The PDK used here is ASAP7 with modified .lib files: the timing, capacitance and power values were changed, while the .lef, .gds and wire RC files are unchanged. All results below are for the modified .lib, and differ from what the original PDK gives.

--- src/rtl/seg7_scan_driver_pkg.sv ---
// Shared 7-segment definitions: active-low hex font, blank code, font lookup
// and 4-bit Gray-to-binary conversion used by seg7_scan_driver.
package seg7_pkg;

  localparam logic [6:0] SEG_BLANK = 7'h7F;

  // Entry k is the active-low {g,f,e,d,c,b,a} pattern for hex digit k.
  localparam logic [15:0][6:0] SEG_FONT = {
    7'b0001110,  // F
    7'b0000110,  // E
    7'b0100001,  // d
    7'b1000110,  // C
    7'b0000011,  // b
    7'b0001000,  // A
    7'b0010000,  // 9
    7'b0000000,  // 8
    7'b1111000,  // 7
    7'b0000010,  // 6
    7'b0010010,  // 5
    7'b0011001,  // 4
    7'b0110000,  // 3
    7'b0100100,  // 2
    7'b1111001,  // 1
    7'b1000000   // 0
  };

  function automatic logic [6:0] seg_lookup(input logic [3:0] nib);
    return SEG_FONT[nib];
  endfunction

  function automatic logic [3:0] gray2bin(input logic [3:0] gray);
    logic [3:0] bin;
    bin[3] = gray[3];
    bin[2] = bin[3] ^ gray[2];
    bin[1] = bin[2] ^ gray[1];
    bin[0] = bin[1] ^ gray[0];
    return bin;
  endfunction

endpackage

--- src/rtl/seg7_scan_driver_button_debounce.sv ---
// Front-panel button conditioning: 2-FF synchroniser, stability counter,
// debounced level (released = 1) and a one-cycle pulse on each new press.
module button_debounce #(
  parameter int DEBOUNCE_CYCLES = 500000
) (
  input  logic clk_pi,
  input  logic rst_n_pi,
  input  logic button_pi,
  output logic press_po
);

  localparam int CW = $clog2(DEBOUNCE_CYCLES);

  logic          sync1_r;
  logic          sync2_r;
  logic          level_r;
  logic          level_d_r;
  logic          press_r;
  logic [CW-1:0] stable_cnt_r;

  // Two-flop synchroniser for the asynchronous button pin.
  always_ff @(posedge clk_pi or negedge rst_n_pi) begin
    if (!rst_n_pi) begin
      sync1_r <= 1'b1;
      sync2_r <= 1'b1;
    end else begin
      sync1_r <= button_pi;
      sync2_r <= sync1_r;
    end
  end

  // Count consecutive samples disagreeing with the accepted level; a sample
  // that agrees again means the input bounced, so the count restarts.
  always_ff @(posedge clk_pi or negedge rst_n_pi) begin
    if (!rst_n_pi) begin
      stable_cnt_r <= CW'(0);
      level_r      <= 1'b1;
    end else if (sync2_r == level_r) begin
      stable_cnt_r <= CW'(0);
    end else if (stable_cnt_r == CW'(DEBOUNCE_CYCLES - 1)) begin
      stable_cnt_r <= CW'(0);
      level_r      <= sync2_r;
    end else begin
      stable_cnt_r <= stable_cnt_r + CW'(1);
    end
  end

  // Registered falling-edge detector on the debounced level.
  always_ff @(posedge clk_pi or negedge rst_n_pi) begin
    if (!rst_n_pi) begin
      level_d_r <= 1'b1;
      press_r   <= 1'b0;
    end else begin
      level_d_r <= level_r;
      press_r   <= level_d_r & ~level_r;
    end
  end

  assign press_po = press_r;

endmodule

--- src/rtl/seg7_scan_driver.sv ---
// N-digit multiplexed common-anode 7-segment driver with press-to-freeze and
// per-digit blanking. Define SEG7_GRAY_DECODE_EN to decode nibbles as Gray code.
module seg7_scan_driver
  import seg7_pkg::*;
#(
  parameter int N_DIGITS        = 4,
  parameter int REFRESH_DIV     = 50000,
  parameter int DEBOUNCE_CYCLES = 500000
) (
  input  logic                    clk_pi,
  input  logic                    rst_n_pi,
  input  logic [4*N_DIGITS-1:0]   value_pi,
  input  logic                    load_pi,
  input  logic [N_DIGITS-1:0]     digit_en_pi,
  input  logic                    button_pi,
  output logic [N_DIGITS-1:0]     anodo_po,
  output logic [6:0]              catodo_po,
  output logic                    frozen_po
);

  localparam int IW = (N_DIGITS > 1) ? $clog2(N_DIGITS) : 1;
  localparam int RW = $clog2(REFRESH_DIV);
  localparam int NS = 2 ** IW;

  logic [4*N_DIGITS-1:0] value_r;
  logic                  frozen_r;
  logic [IW-1:0]         idx_r;
  logic [RW-1:0]         refresh_cnt_r;
  logic [N_DIGITS-1:0]   anodo_r;
  logic [6:0]            catodo_r;

  logic                  press_s;
  logic [3:0]            nib_s;
  logic [3:0]            code_s;
  logic [N_DIGITS-1:0]   anodo_s;
  logic [3:0]            nib_a [NS];
  logic [NS-1:0]         en_a;

  button_debounce #(
    .DEBOUNCE_CYCLES(DEBOUNCE_CYCLES)
  ) u_button_debounce (
    .clk_pi   (clk_pi),
    .rst_n_pi (rst_n_pi),
    .button_pi(button_pi),
    .press_po (press_s)
  );

  // Index-addressable views padded to a power of two so any idx_r is in range.
  for (genvar k = 0; k < NS; k++) begin : g_slot
    if (k < N_DIGITS) begin : g_used
      assign nib_a[k] = value_r[4*k +: 4];
      assign en_a[k]  = digit_en_pi[k];
    end else begin : g_pad
      assign nib_a[k] = 4'h0;
      assign en_a[k]  = 1'b0;
    end
  end

  // Refresh counter and digit index.
  always_ff @(posedge clk_pi or negedge rst_n_pi) begin
    if (!rst_n_pi) begin
      refresh_cnt_r <= RW'(0);
      idx_r         <= IW'(0);
    end else if (refresh_cnt_r == RW'(REFRESH_DIV - 1)) begin
      refresh_cnt_r <= RW'(0);
      idx_r         <= (idx_r == IW'(N_DIGITS - 1)) ? IW'(0) : idx_r + IW'(1);
    end else begin
      refresh_cnt_r <= refresh_cnt_r + RW'(1);
    end
  end

  // Capture and freeze; the load sees frozen_r before this edge's toggle.
  always_ff @(posedge clk_pi or negedge rst_n_pi) begin
    if (!rst_n_pi) begin
      value_r  <= {(4*N_DIGITS){1'b0}};
      frozen_r <= 1'b0;
    end else begin
      if (load_pi && !frozen_r) begin
        value_r <= value_pi;
      end
      if (press_s) begin
        frozen_r <= ~frozen_r;
      end
    end
  end

  // Select the active nibble, optionally Gray-decode it, and form the anode pattern.
  always_comb begin
    nib_s = nib_a[idx_r];
`ifdef SEG7_GRAY_DECODE_EN
    code_s = gray2bin(nib_s);
`else
    code_s = nib_s;
`endif
    anodo_s = {N_DIGITS{1'b1}};
    for (int k = 0; k < N_DIGITS; k++) begin
      anodo_s[k] = (idx_r != IW'(k));
    end
  end

  // Output register: lit digit or blank.
  always_ff @(posedge clk_pi or negedge rst_n_pi) begin
    if (!rst_n_pi) begin
      anodo_r  <= {N_DIGITS{1'b1}};
      catodo_r <= SEG_BLANK;
    end else if (en_a[idx_r]) begin
      anodo_r  <= anodo_s;
      catodo_r <= seg_lookup(code_s);
    end else begin
      anodo_r  <= {N_DIGITS{1'b1}};
      catodo_r <= SEG_BLANK;
    end
  end

  assign anodo_po  = anodo_r;
  assign catodo_po = catodo_r;
  assign frozen_po = frozen_r;

endmodule
--- config.mk ---
export PLATFORM = asap7
export DESIGN_NAME = seg7_scan_driver
export DESIGN_NICKNAME = d
export VERILOG_FILES = /design/src/rtl/seg7_scan_driver_pkg.sv /design/src/rtl/seg7_scan_driver_button_debounce.sv /design/src/rtl/seg7_scan_driver.sv
export SDC_FILE = /design/constraint.sdc
export NUM_CORES = 1
export LEC_CHECK = 0
export ABC_AREA = 1
export BC_NLDM_LIB_FILES = /design/modified/asap7sc7p5t_AO_RVT_FF_nldm_211120.lib /design/modified/asap7sc7p5t_INVBUF_RVT_FF_nldm_220122.lib /design/modified/asap7sc7p5t_OA_RVT_FF_nldm_211120.lib /design/modified/asap7sc7p5t_SIMPLE_RVT_FF_nldm_211120.lib /design/modified/asap7sc7p5t_SEQ_RVT_FF_nldm_220123.lib
export BUFFER_PORTS_ARGS = -buffer_cell BUFx2_ASAP7_75t_R
export CORE_MARGIN = 2
export CORE_UTILIZATION = 60
export CORNER = BC
export DETAILED_ROUTE_END_ITERATION = 8
export GPL_TIMING_DRIVEN = 0
export PLACE_DENSITY = 0.84
export SKIP_CTS_REPAIR_TIMING = 1
export SYNTH_ARGS = -nofsm -noshare
export SYNTH_HDL_FRONTEND = slang
export SYNTH_SLANG_ARGS = --single-unit
--- constraint.sdc ---
# times in ps, capacitances in fF
create_clock -name clk_pi -period 200 [get_ports clk_pi]
set_input_delay 40 -clock clk_pi [delete_from_list [all_inputs] [get_ports clk_pi]]
set_output_delay 40 -clock clk_pi [all_outputs]
set_load 0.5 [all_outputs]
--- asap7_excerpts/config.mk ---
# Excerpt of asap7/config.mk
# A value set with ?= is a default, which the design's own settings replace.
export DONT_USE_CELLS          = *x1p*_ASAP7* *xp*_ASAP7*
export DONT_USE_CELLS          += SDF* ICG*
export PLACE_DENSITY ?= 0.60
export MIN_ROUTING_LAYER       ?= M2
export MIN_CLK_ROUTING_LAYER   ?= M4
export MAX_ROUTING_LAYER       ?= M7
--- asap7_excerpts/tech.lef ---
# Excerpt of asap7/lef/asap7_tech_1x_201209.lef
LAYER M2
  TYPE ROUTING ;
  DIRECTION HORIZONTAL ;
  WIDTH 0.018 ;
  PITCH 0.045 0.036 ;
END M2
LAYER M3
  TYPE ROUTING ;
  DIRECTION VERTICAL ;
  PITCH 0.036 ;
  WIDTH 0.018 ;
END M3
LAYER M4
  TYPE ROUTING ;
  DIRECTION HORIZONTAL ;
  PITCH 0.048 ;
  WIDTH 0.024 ;
END M4
LAYER M5
  TYPE ROUTING ;
  DIRECTION VERTICAL ;
  PITCH 0.048 ;
  WIDTH 0.024 ;
END M5
LAYER M6
  TYPE ROUTING ;
  DIRECTION HORIZONTAL ;
  PITCH 0.064 ;
  WIDTH 0.032 ;
END M6
LAYER M7
  TYPE ROUTING ;
  DIRECTION VERTICAL ;
  PITCH 0.064 ;
  WIDTH 0.032 ;
  TYPE ROUTING ;
  DIRECTION VERTICAL ;
END M7
# Excerpt of asap7/lef/asap7sc7p5t_28_R_1x_220121a.lef
SITE asap7sc7p5t
  CLASS CORE ;
  SIZE 0.054 BY 0.270 ;
END asap7sc7p5t
--- asap7_excerpts/setRC.tcl ---
# Excerpt of asap7/setRC.tcl
# kohm/um and fF/um, for estimates until the routed wires are extracted.
set_layer_rc -layer M2 -resistance 4.62311E-02 -capacitance 1.84542E-01
set_layer_rc -layer M3 -resistance 3.63251E-02 -capacitance 1.53955E-01
set_layer_rc -layer M4 -resistance 2.03083E-02 -capacitance 1.89434E-01
set_layer_rc -layer M5 -resistance 1.93005E-02 -capacitance 1.71593E-01
set_layer_rc -layer M6 -resistance 1.18619E-02 -capacitance 1.76146E-01
set_layer_rc -layer M7 -resistance 1.25311E-02 -capacitance 1.47030E-01
set_wire_rc -signal -resistance 3.23151E-02 -capacitance 1.73323E-01
set_wire_rc -clock -resistance 5.13971E-02 -capacitance 1.44549E-01
--- asap7_excerpts/modified/cells.lib ---
/* modified .lib (not the original values) */
/* An excerpt, not the whole library; the values are the modified ones that the flow read. Cells:
   for some kinds of gate, the type with the most instances after synthesis. It also covers part of
   the worst setup path after layout. Delay tables are given for some arcs of that path, cut to the
   rows and columns near its slews and loads. The other tables are samples, cut to their first index
   points. Units and nominal conditions, the same in each file, are given once. Everything else is
   left out. */
/* /design/modified/asap7sc7p5t_AO_RVT_FF_nldm_211120.lib (modified) */
library (asap7sc7p5t_AO_RVT_FF_nldm_211120) {
  delay_model : table_lookup;
  capacitive_load_unit (1,ff);
  leakage_power_unit : "1pW";
  time_unit : "1ps";
  voltage_unit : "1V";
  nom_voltage : 0.77;
  lu_table_template (delay_template_7x7_x1) {
    variable_1 : input_net_transition;
    variable_2 : total_output_net_capacitance;
  }
  cell (AO21x1_ASAP7_75t_R) {
    area : 0.08748;
    leakage_power () {
      value : 64.7919;
    }
    pin (Y) {
      direction : output;
      function : "(A1 * A2) + (B)";
      max_capacitance : 46.08;
      timing () {
        related_pin : "A1";
        timing_sense : positive_unate;
        timing_type : combinational;
        cell_rise (delay_template_7x7_x1) {
          index_1 ("5, 10");
          index_2 ("0.72, 1.44");
          values ( \
            "10.8288, 12.8265", \
            "11.5999, 13.6008" \
          );
        }
      }
    }
    pin (A1) {
      direction : input;
      capacitance : 0.520807;
      rise_capacitance : 0.520807;
      fall_capacitance : 0.513741;
    }
    pin (A2) {
      direction : input;
      capacitance : 0.532705;
      rise_capacitance : 0.532705;
      fall_capacitance : 0.532561;
    }
    pin (B) {
      direction : input;
      capacitance : 0.532949;
      rise_capacitance : 0.526527;
      fall_capacitance : 0.532949;
    }
  }
}
/* /design/modified/asap7sc7p5t_INVBUF_RVT_FF_nldm_220122.lib (modified) */
library (asap7sc7p5t_INVBUF_RVT_FF_nldm_211120) {
  lu_table_template (delay_template_7x7_x1) {
    variable_1 : input_net_transition;
    variable_2 : total_output_net_capacitance;
  }
  power_lut_template (power_template_7x7_x1) {
    variable_1 : input_transition_time;
    variable_2 : total_output_net_capacitance;
  }
  cell (BUFx2_ASAP7_75t_R) {
    area : 0.0729;
    leakage_power () {
      value : 103.505;
    }
    pin (Y) {
      direction : output;
      function : "A";
      max_capacitance : 92.16;
      timing () {
        related_pin : "A";
        timing_sense : positive_unate;
        timing_type : combinational;
        cell_rise (delay_template_7x7_x1) {
          index_1 ("5, 10, 20");
          index_2 ("1.44, 2.88");
          values ( \
            "8.85477, 10.4506", \
            "9.91875, 11.5105", \
            "11.8043, 13.3861" \
          );
        }
      }
    }
    pin (A) {
      direction : input;
      capacitance : 0.473174;
      rise_capacitance : 0.473174;
      fall_capacitance : 0.472899;
    }
  }
  cell (INVx1_ASAP7_75t_R) {
    area : 0.04374;
    leakage_power () {
      value : 19.8959;
    }
    pin (Y) {
      direction : output;
      function : "!A";
      max_capacitance : 46.08;
      timing () {
        related_pin : "A";
        timing_sense : negative_unate;
        timing_type : combinational;
        cell_rise (delay_template_7x7_x1) {
          index_1 ("5, 10, 20");
          index_2 ("0.72, 1.44, 2.88");
          values ( \
            "2.93439, 4.05016, 6.235", \
            "3.76945, 5.00027, 7.17527", \
            "4.95121, 6.58612, 9.16235" \
          );
        }
      }
      internal_power () {
        related_pin : "A";
        rise_power (power_template_7x7_x1) {
          index_1 ("5, 10, 20");
          index_2 ("0.72, 1.44");
          values ( \
            "0.132697, 0.136666", \
            "0.127764, 0.130153", \
            "0.129487, 0.130421" \
          );
        }
      }
    }
    pin (A) {
      direction : input;
      capacitance : 0.711065;
      rise_capacitance : 0.711025;
      fall_capacitance : 0.711065;
    }
  }
}
/* /design/modified/asap7sc7p5t_OA_RVT_FF_nldm_211120.lib (modified) */
library (asap7sc7p5t_OA_RVT_FF_nldm_211120) {
  lu_table_template (delay_template_7x7_x1) {
    variable_1 : input_net_transition;
    variable_2 : total_output_net_capacitance;
  }
  cell (OAI21x1_ASAP7_75t_R) {
    area : 0.11664;
    leakage_power () {
      value : 68.6809;
    }
    pin (Y) {
      direction : output;
      function : "(!A1 * !A2) + (!B)";
      max_capacitance : 46.08;
      timing () {
        related_pin : "A1";
        timing_sense : negative_unate;
        timing_type : combinational;
        cell_rise (delay_template_7x7_x1) {
          index_1 ("5, 10");
          index_2 ("0.72, 1.44, 2.88");
          values ( \
            "4.11701, 5.15162, 7.15338", \
            "4.92994, 5.94832, 7.9562" \
          );
        }
      }
    }
    pin (A1) {
      direction : input;
      capacitance : 1.32595;
      rise_capacitance : 1.32595;
      fall_capacitance : 1.31066;
    }
    pin (A2) {
      direction : input;
      capacitance : 1.15444;
      rise_capacitance : 1.15304;
      fall_capacitance : 1.15444;
    }
    pin (B) {
      direction : input;
      capacitance : 1.47541;
      rise_capacitance : 1.47475;
      fall_capacitance : 1.47541;
    }
  }
}
/* /design/modified/asap7sc7p5t_SIMPLE_RVT_FF_nldm_211120.lib (modified) */
library (asap7sc7p5t_SIMPLE_RVT_FF_nldm_250407) {
  lu_table_template (delay_template_7x7) {
    variable_1 : input_net_transition;
    variable_2 : total_output_net_capacitance;
  }
  power_lut_template (power_template_7x7) {
    variable_1 : input_transition_time;
    variable_2 : total_output_net_capacitance;
  }
  cell (AND2x2_ASAP7_75t_R) {
    area : 0.08748;
    cell_leakage_power : 72.1977;
    leakage_power () {
      value : 72.1977;
    }
    pin (Y) {
      direction : output;
      function : "(A * B)";
      max_capacitance : 92.16;
      timing () {
        related_pin : "A";
        timing_sense : positive_unate;
        timing_type : combinational;
        cell_rise (delay_template_7x7) {
          index_1 ("5, 10");
          index_2 ("1.44, 2.88");
          values ( \
            "8.94248, 10.4737", \
            "9.53936, 11.0691" \
          );
        }
      }
    }
    pin (A) {
      direction : input;
      capacitance : 0.51463;
      rise_capacitance : 0.51463;
      fall_capacitance : 0.504355;
    }
    pin (B) {
      direction : input;
      capacitance : 0.52508;
      rise_capacitance : 0.524286;
      fall_capacitance : 0.52508;
    }
  }
  cell (NAND2x1_ASAP7_75t_R) {
    area : 0.08748;
    cell_leakage_power : 52.5764;
    leakage_power () {
      value : 52.5764;
    }
    pin (Y) {
      direction : output;
      function : "(!A) + (!B)";
      max_capacitance : 46.08;
      timing () {
        related_pin : "A";
        timing_sense : negative_unate;
        timing_type : combinational;
        cell_rise (delay_template_7x7) {
          index_1 ("5, 10, 20");
          index_2 ("0.72, 1.44, 2.88");
          values ( \
            "7.057, 8.87905, 12.4209", \
            "8.54852, 10.3815, 13.9474", \
            "11.1878, 13.3687, 17.0752" \
          );
        }
      }
    }
    pin (A) {
      direction : input;
      capacitance : 1.28399;
      rise_capacitance : 1.28399;
      fall_capacitance : 1.24392;
    }
    pin (B) {
      direction : input;
      capacitance : 1.28585;
      rise_capacitance : 1.28394;
      fall_capacitance : 1.28585;
    }
  }
  cell (NOR2x1_ASAP7_75t_R) {
    area : 0.08748;
    cell_leakage_power : 38.992;
    leakage_power () {
      value : 38.992;
    }
    pin (Y) {
      direction : output;
      function : "(!A * !B)";
      max_capacitance : 46.08;
      timing () {
        related_pin : "A";
        timing_sense : negative_unate;
        timing_type : combinational;
        cell_rise (delay_template_7x7) {
          index_1 ("5, 10, 20");
          index_2 ("0.72, 1.44, 2.88");
          values ( \
            "3.98137, 5.08985, 7.25789", \
            "4.69651, 5.84037, 8.01925", \
            "5.61784, 6.98163, 9.40273" \
          );
        }
      }
      internal_power () {
        related_pin : "B";
        rise_power (power_template_7x7) {
          index_1 ("5, 10, 20");
          index_2 ("0.72, 1.44");
          values ( \
            "0.54781, 0.56047", \
            "0.533735, 0.544234", \
            "0.531248, 0.536575" \
          );
        }
      }
    }
    pin (A) {
      direction : input;
      capacitance : 0.893341;
      rise_capacitance : 0.863255;
      fall_capacitance : 0.893341;
    }
    pin (B) {
      direction : input;
      capacitance : 0.905436;
      rise_capacitance : 0.905436;
      fall_capacitance : 0.903829;
    }
  }
  cell (TIEHIx1_ASAP7_75t_R) {
    area : 0.04374;
    cell_leakage_power : 0.864846;
    leakage_power () {
      value : 0.864846;
    }
    pin (H) {
      direction : output;
      function : "1";
    }
  }
  cell (XOR2x2_ASAP7_75t_R) {
    area : 0.16038;
    cell_leakage_power : 168.76;
    leakage_power () {
      value : 168.76;
    }
    pin (Y) {
      direction : output;
      function : "(A * !B) + (!A * B)";
      max_capacitance : 92.16;
      timing () {
        related_pin : "A";
        timing_sense : non_unate;
        timing_type : combinational;
        cell_rise (delay_template_7x7) {
          index_1 ("5, 10, 20");
          index_2 ("1.44, 2.88");
          values ( \
            "16.899, 18.7903", \
            "17.9725, 19.8668", \
            "19.8394, 21.7353" \
          );
        }
      }
    }
    pin (A) {
      direction : input;
      capacitance : 1.13524;
      rise_capacitance : 1.04734;
      fall_capacitance : 1.13524;
    }
    pin (B) {
      direction : input;
      capacitance : 1.23318;
      rise_capacitance : 1.23318;
      fall_capacitance : 1.22573;
    }
  }
}
/* /design/modified/asap7sc7p5t_SEQ_RVT_FF_nldm_220123.lib (modified) */
library (asap7sc7p5t_SEQ_RVT_FF_nldm_220123) {
  lu_table_template (delay_template_7x7) {
    variable_1 : input_net_transition;
    variable_2 : total_output_net_capacitance;
  }
  power_lut_template (passive_power_template_7x1) {
    variable_1 : input_transition_time;
  }
  cell (DFFASRHQNx1_ASAP7_75t_R) {
    area : 0.37908;
    leakage_power () {
      value : 186.858;
    }
    pin (QN) {
      direction : output;
      function : "IQN";
      max_capacitance : 46.08;
      timing () {
        related_pin : "CLK";
        timing_sense : non_unate;
        timing_type : rising_edge;
        cell_fall (delay_template_7x7) {
          index_1 ("20, 40, 80");
          index_2 ("1.44, 2.88");
          values ( \
            "27.3121, 31.1705", \
            "29.8416, 33.6944", \
            "33.2016, 37.0566" \
          );
        }
      }
    }
    pin (CLK) {
      direction : input;
      capacitance : 0.62894;
      rise_capacitance : 0.62894;
      fall_capacitance : 0.628698;
      internal_power () {
        when : "(!D * !RESETN * !SETN * !QN)";
        rise_power (passive_power_template_7x1) {
          index_1 ("5, 10");
          values ( \
            "0.324465, 0.31977" \
          );
        }
      }
    }
    pin (D) {
      direction : input;
      capacitance : 0.779286;
      rise_capacitance : 0.779286;
      fall_capacitance : 0.775639;
    }
    pin (RESETN) {
      direction : input;
      capacitance : 1.00364;
      rise_capacitance : 1.00364;
      fall_capacitance : 1.00038;
    }
    pin (SETN) {
      direction : input;
      capacitance : 1.45558;
      rise_capacitance : 1.45264;
      fall_capacitance : 1.45558;
    }
    ff (IQN,IQNN) {
      clear : "!SETN";
      clocked_on : "CLK";
      next_state : "!D";
      preset : "!RESETN";
    }
  }
}
Results with the modified .lib:
# == Cells and area after synthesis, for the excerpt's cell types ==
# synth_cells_by_type
lib_cell,n,total_area_um2
NOR2x1,94,8.223
INVx1,77,3.368
DFFASRHQNx1,70,26.536
OAI21x1,27,3.149
AO21x1,22,1.925
AND2x2,21,1.837
NAND2x1,14,1.225
XOR2x2,12,1.925
BUFx2,3,0.219
TIEHIx1,1,0.044
types not in the excerpt (16),83,9.973
total,424,58.422

# == Cell delays on the worst setup path of the routed design ==
# With extracted wires. A load is pins plus wire; the timer also models wire resistance, so a delay can differ from the table's value at that load.
# layout_path_start
path_type,register to output
launch_clock_arrival_ps,31.6
# layout_arcs
lib_cell,pins,edge_in_out,input_wire_delay_ps,input_slew_ps,output_load_fF,cell_delay_ps,t_out_ps
DFFASRHQNx1,CLK -> QN,rise -> fall,0.0,22.0,2.62,30.6,62.2
INVx1,A -> Y,fall -> rise,0.3,15.9,0.53,4.1,66.5
BUFx2,A -> Y,rise -> rise,0.0,4.5,0.78,8.0,74.6
# layout_capture
t_arrival_ps,74.6
t_required_ps,160.0
path_slack_ps,85.4

Results with the modified .lib:
==> qor.txt <==
status: finished, final reports clean
ys async rst share: 1.00
Rows: 35
Wirelength per Cell: 1.49 µm
Final #Nets: 564
drt total wl: 918 µm
Sink Count: 70
Worst Reg-to-Reg Cells: 7
Vias: 3,631
Pwr Total: 839 µW
final worst setup slack: 85.4 ps
Setup violations, final: 0
clock buffer depth: 2
Crit Path Category: reg2out
Avg Inst Size Synth: 0.138 µm²
total gr overflow: 0
RSZ-0062 raised after global routing: no
Place WS: 49.2 ps
critical path arrival: 75 ps
GR Util M4: 0.0148
Synth Cell Area: 58.4 µm²
die area: 192 µm²
Max Fclk: 8720 MHz
die height: 13.9 µm
dominant synthesized flop cell: DFFASRHQNx1
GR peak layer: M2
vias per inst: 5.90
clock-pin slew on the worst setup and hold paths: 22 ps
worst hold path cell count: 1
sequential fraction of the synthesis area: 0.454
Hold Path Origin: button_pi
clock latency on the worst-skew pair: 32 ps
1st-pass router iterations: 3
setup_tns: 0 ps
Critical Path RT: 160 ps
first-pass GRT wire length: 1580 µm
CTS H-tree depth: 3
CTS tree: built
Global Route M2 Usage: 0.138
Hold Path End: u_button_debounce.sync1_r
Placer Congestion: 0.538
Slew @ Worst Pin: 86.3 ps
Num CTS Buffers: 9
PortBufs: 35
distinct cell type count after synthesis: 26
Slew Limit Fails: 0
global-route M3 utilization: 0.120
CP Max Fanout: 3
worst min path class: in2reg
maxcap violations: 0
Reg2Reg Launch Point: idx_r[0]
worst vdd ir: 0.00439 V
drc violations: 0
initial core utilization: 0.633
relative slew slack: 0.730
cells after synthesis: 424
Die W: 13.9 µm
Worst setup SP type: flip-flop
Area Overhead vs Synth: 15.8%
crit path time final: 115 ps
fin crit share: 0.573
R2R setup slack: 90 ps
Initial DRC Count: 76
RR Endpoint: catodo_po[0]
Final Hold Fails: 0
Leakage: 0.0280 µW
Core Region: 92.4 µm²
All-Layer GR Usage: 0.0605
share of layout cells above drive strength 1: 0.228
antenna viol nets, final: 0
# IOs: 36
antenna cell count: 0
pin count of the biggest net entering global routing: 71
Synth Warn #: 1
via count of the first global-routing pass: 3,509
CP endpoint kind: output pin
#FFs+latches synth: 70
Root Buffer: BUFx2
Pwr per Cell Area: 12,400 nW/µm²
Worst Skew: 3.71 ps
DP HPWL: 719 µm
## cells by family (layout without fill, tap and decap cells)
group                     count (synthesis)  after routing  share of synthesized area
and+or+nand+nor                         180            180                      0.303
AOI/OAI and AO/OA                        72             72                      0.133
xor gates and xnor gates                 12             12                     0.0329
DFF                                      70             70                      0.454
buffers and inverters                    89            141                     0.0766
other                                     1             70                   0.000749
## cell usage in the layout (no fill, tap or decap), types with 14 or more instances in the layout
| cell type | count |
|---|---|
| NOR2x1 | 94 |
| INVx1 | 77 |
| DFFASRHQNx1 | 70 |
| TIEHIx1 | 70 |
| BUFx2 | 47 |
| OAI21x1 | 27 |
| AO21x1 | 22 |
| AND2x2 | 21 |
| AND3x1 | 20 |
| NAND2x1 | 14 |
## state kept, by name, summed over array words and instances, names as in the netlist
signal and cells:
refresh_cnt_r 16, anodo_po 4, u_button_debounce.press_po 1, frozen_po 1, u_button_debounce.level_r 1, u_button_debounce.sync1_r 1, u_button_debounce.level_d_r 1, catodo_po 7
u_button_debounce.sync2_r 1, idx_r 2, value_r 16, u_button_debounce.stable_cnt_r 19
## cells in the mapped netlist, types with 5 or more instances
master,n,area [µm²]
AND3x1,20,1.75
AND2x2,21,1.84
NOR3x1,13,2.08
NAND2x1,14,1.22
INVx2,5,0.292
DFFASRHQNx1,70,26.5
AO21x1,22,1.92
INVx1,77,3.37
OAI22x1,6,0.875
XOR2x2,12,1.92
NOR2x2,10,1.46
OAI21x1,27,3.15
NOR2x1,94,8.22
OA21x2,12,1.22
## metrics by stage
| stage | std cells | utilization | cell area (µm²) | hold slack [ps] |
|---|---|---|---|---|
| floorplan | 493 | - | 61.4 | 18.2 |
| global placement | 598 | 0.715 | 66.0 | 18.2 |
| detailed placement | 598 | 0.715 | 66.0 | 18.4 |
| CTS | 614 | 0.729 | 67.3 | 6.56 |
| global route | 615 | 0.733 | 67.7 | 4.74 |
| finish | 615 | 0.733 | 67.7 | 7.16 |
## where the power goes
part	leakage, µW	internal, µW	switching, µW
logic	0.0196	58.5	96.4
clock network	0.000831	74.6	233
registers	0.00753	364	11.6
total	0.0280	498	341
## cell type report
type	instances	area, µm²
tie cells	70	3.06
inverters	84	3.85
clock buffers	10	0.773
well taps	70	2.04
repair buffers	36	2.87
plain buffers	5	0.627
flip-flops and latches	70	26.5
multi-input cells	264	27.4
clock inverters	6	0.539
fillers	478	24.7
## worst max-delay path: stages (launching register included)
cell and delay (ps):
DFFASRHQNx1 31, INVx1 4, BUFx2 8
## worst max path at each step
stage / startpoint / end / cells past startpoint
CTS: frozen_po / frozen_po / 2
global route: frozen_po / frozen_po / 2
global placement: rst_n_pi / u_button_debounce.sync1_r / 1
finish: frozen_po / frozen_po / 2
detailed placement: rst_n_pi / u_button_debounce.sync1_r / 1
floorplan: refresh_cnt_r[0] / refresh_cnt_r[11] / 6
## metal layers
layer  up-vias  wire [µm]
M7           -          0
M4          29         67
M1        1469          -
M6           0          0
M3         144        461
M5           0         34
M2        1989        356
Power figures use the tool's default switching activity.
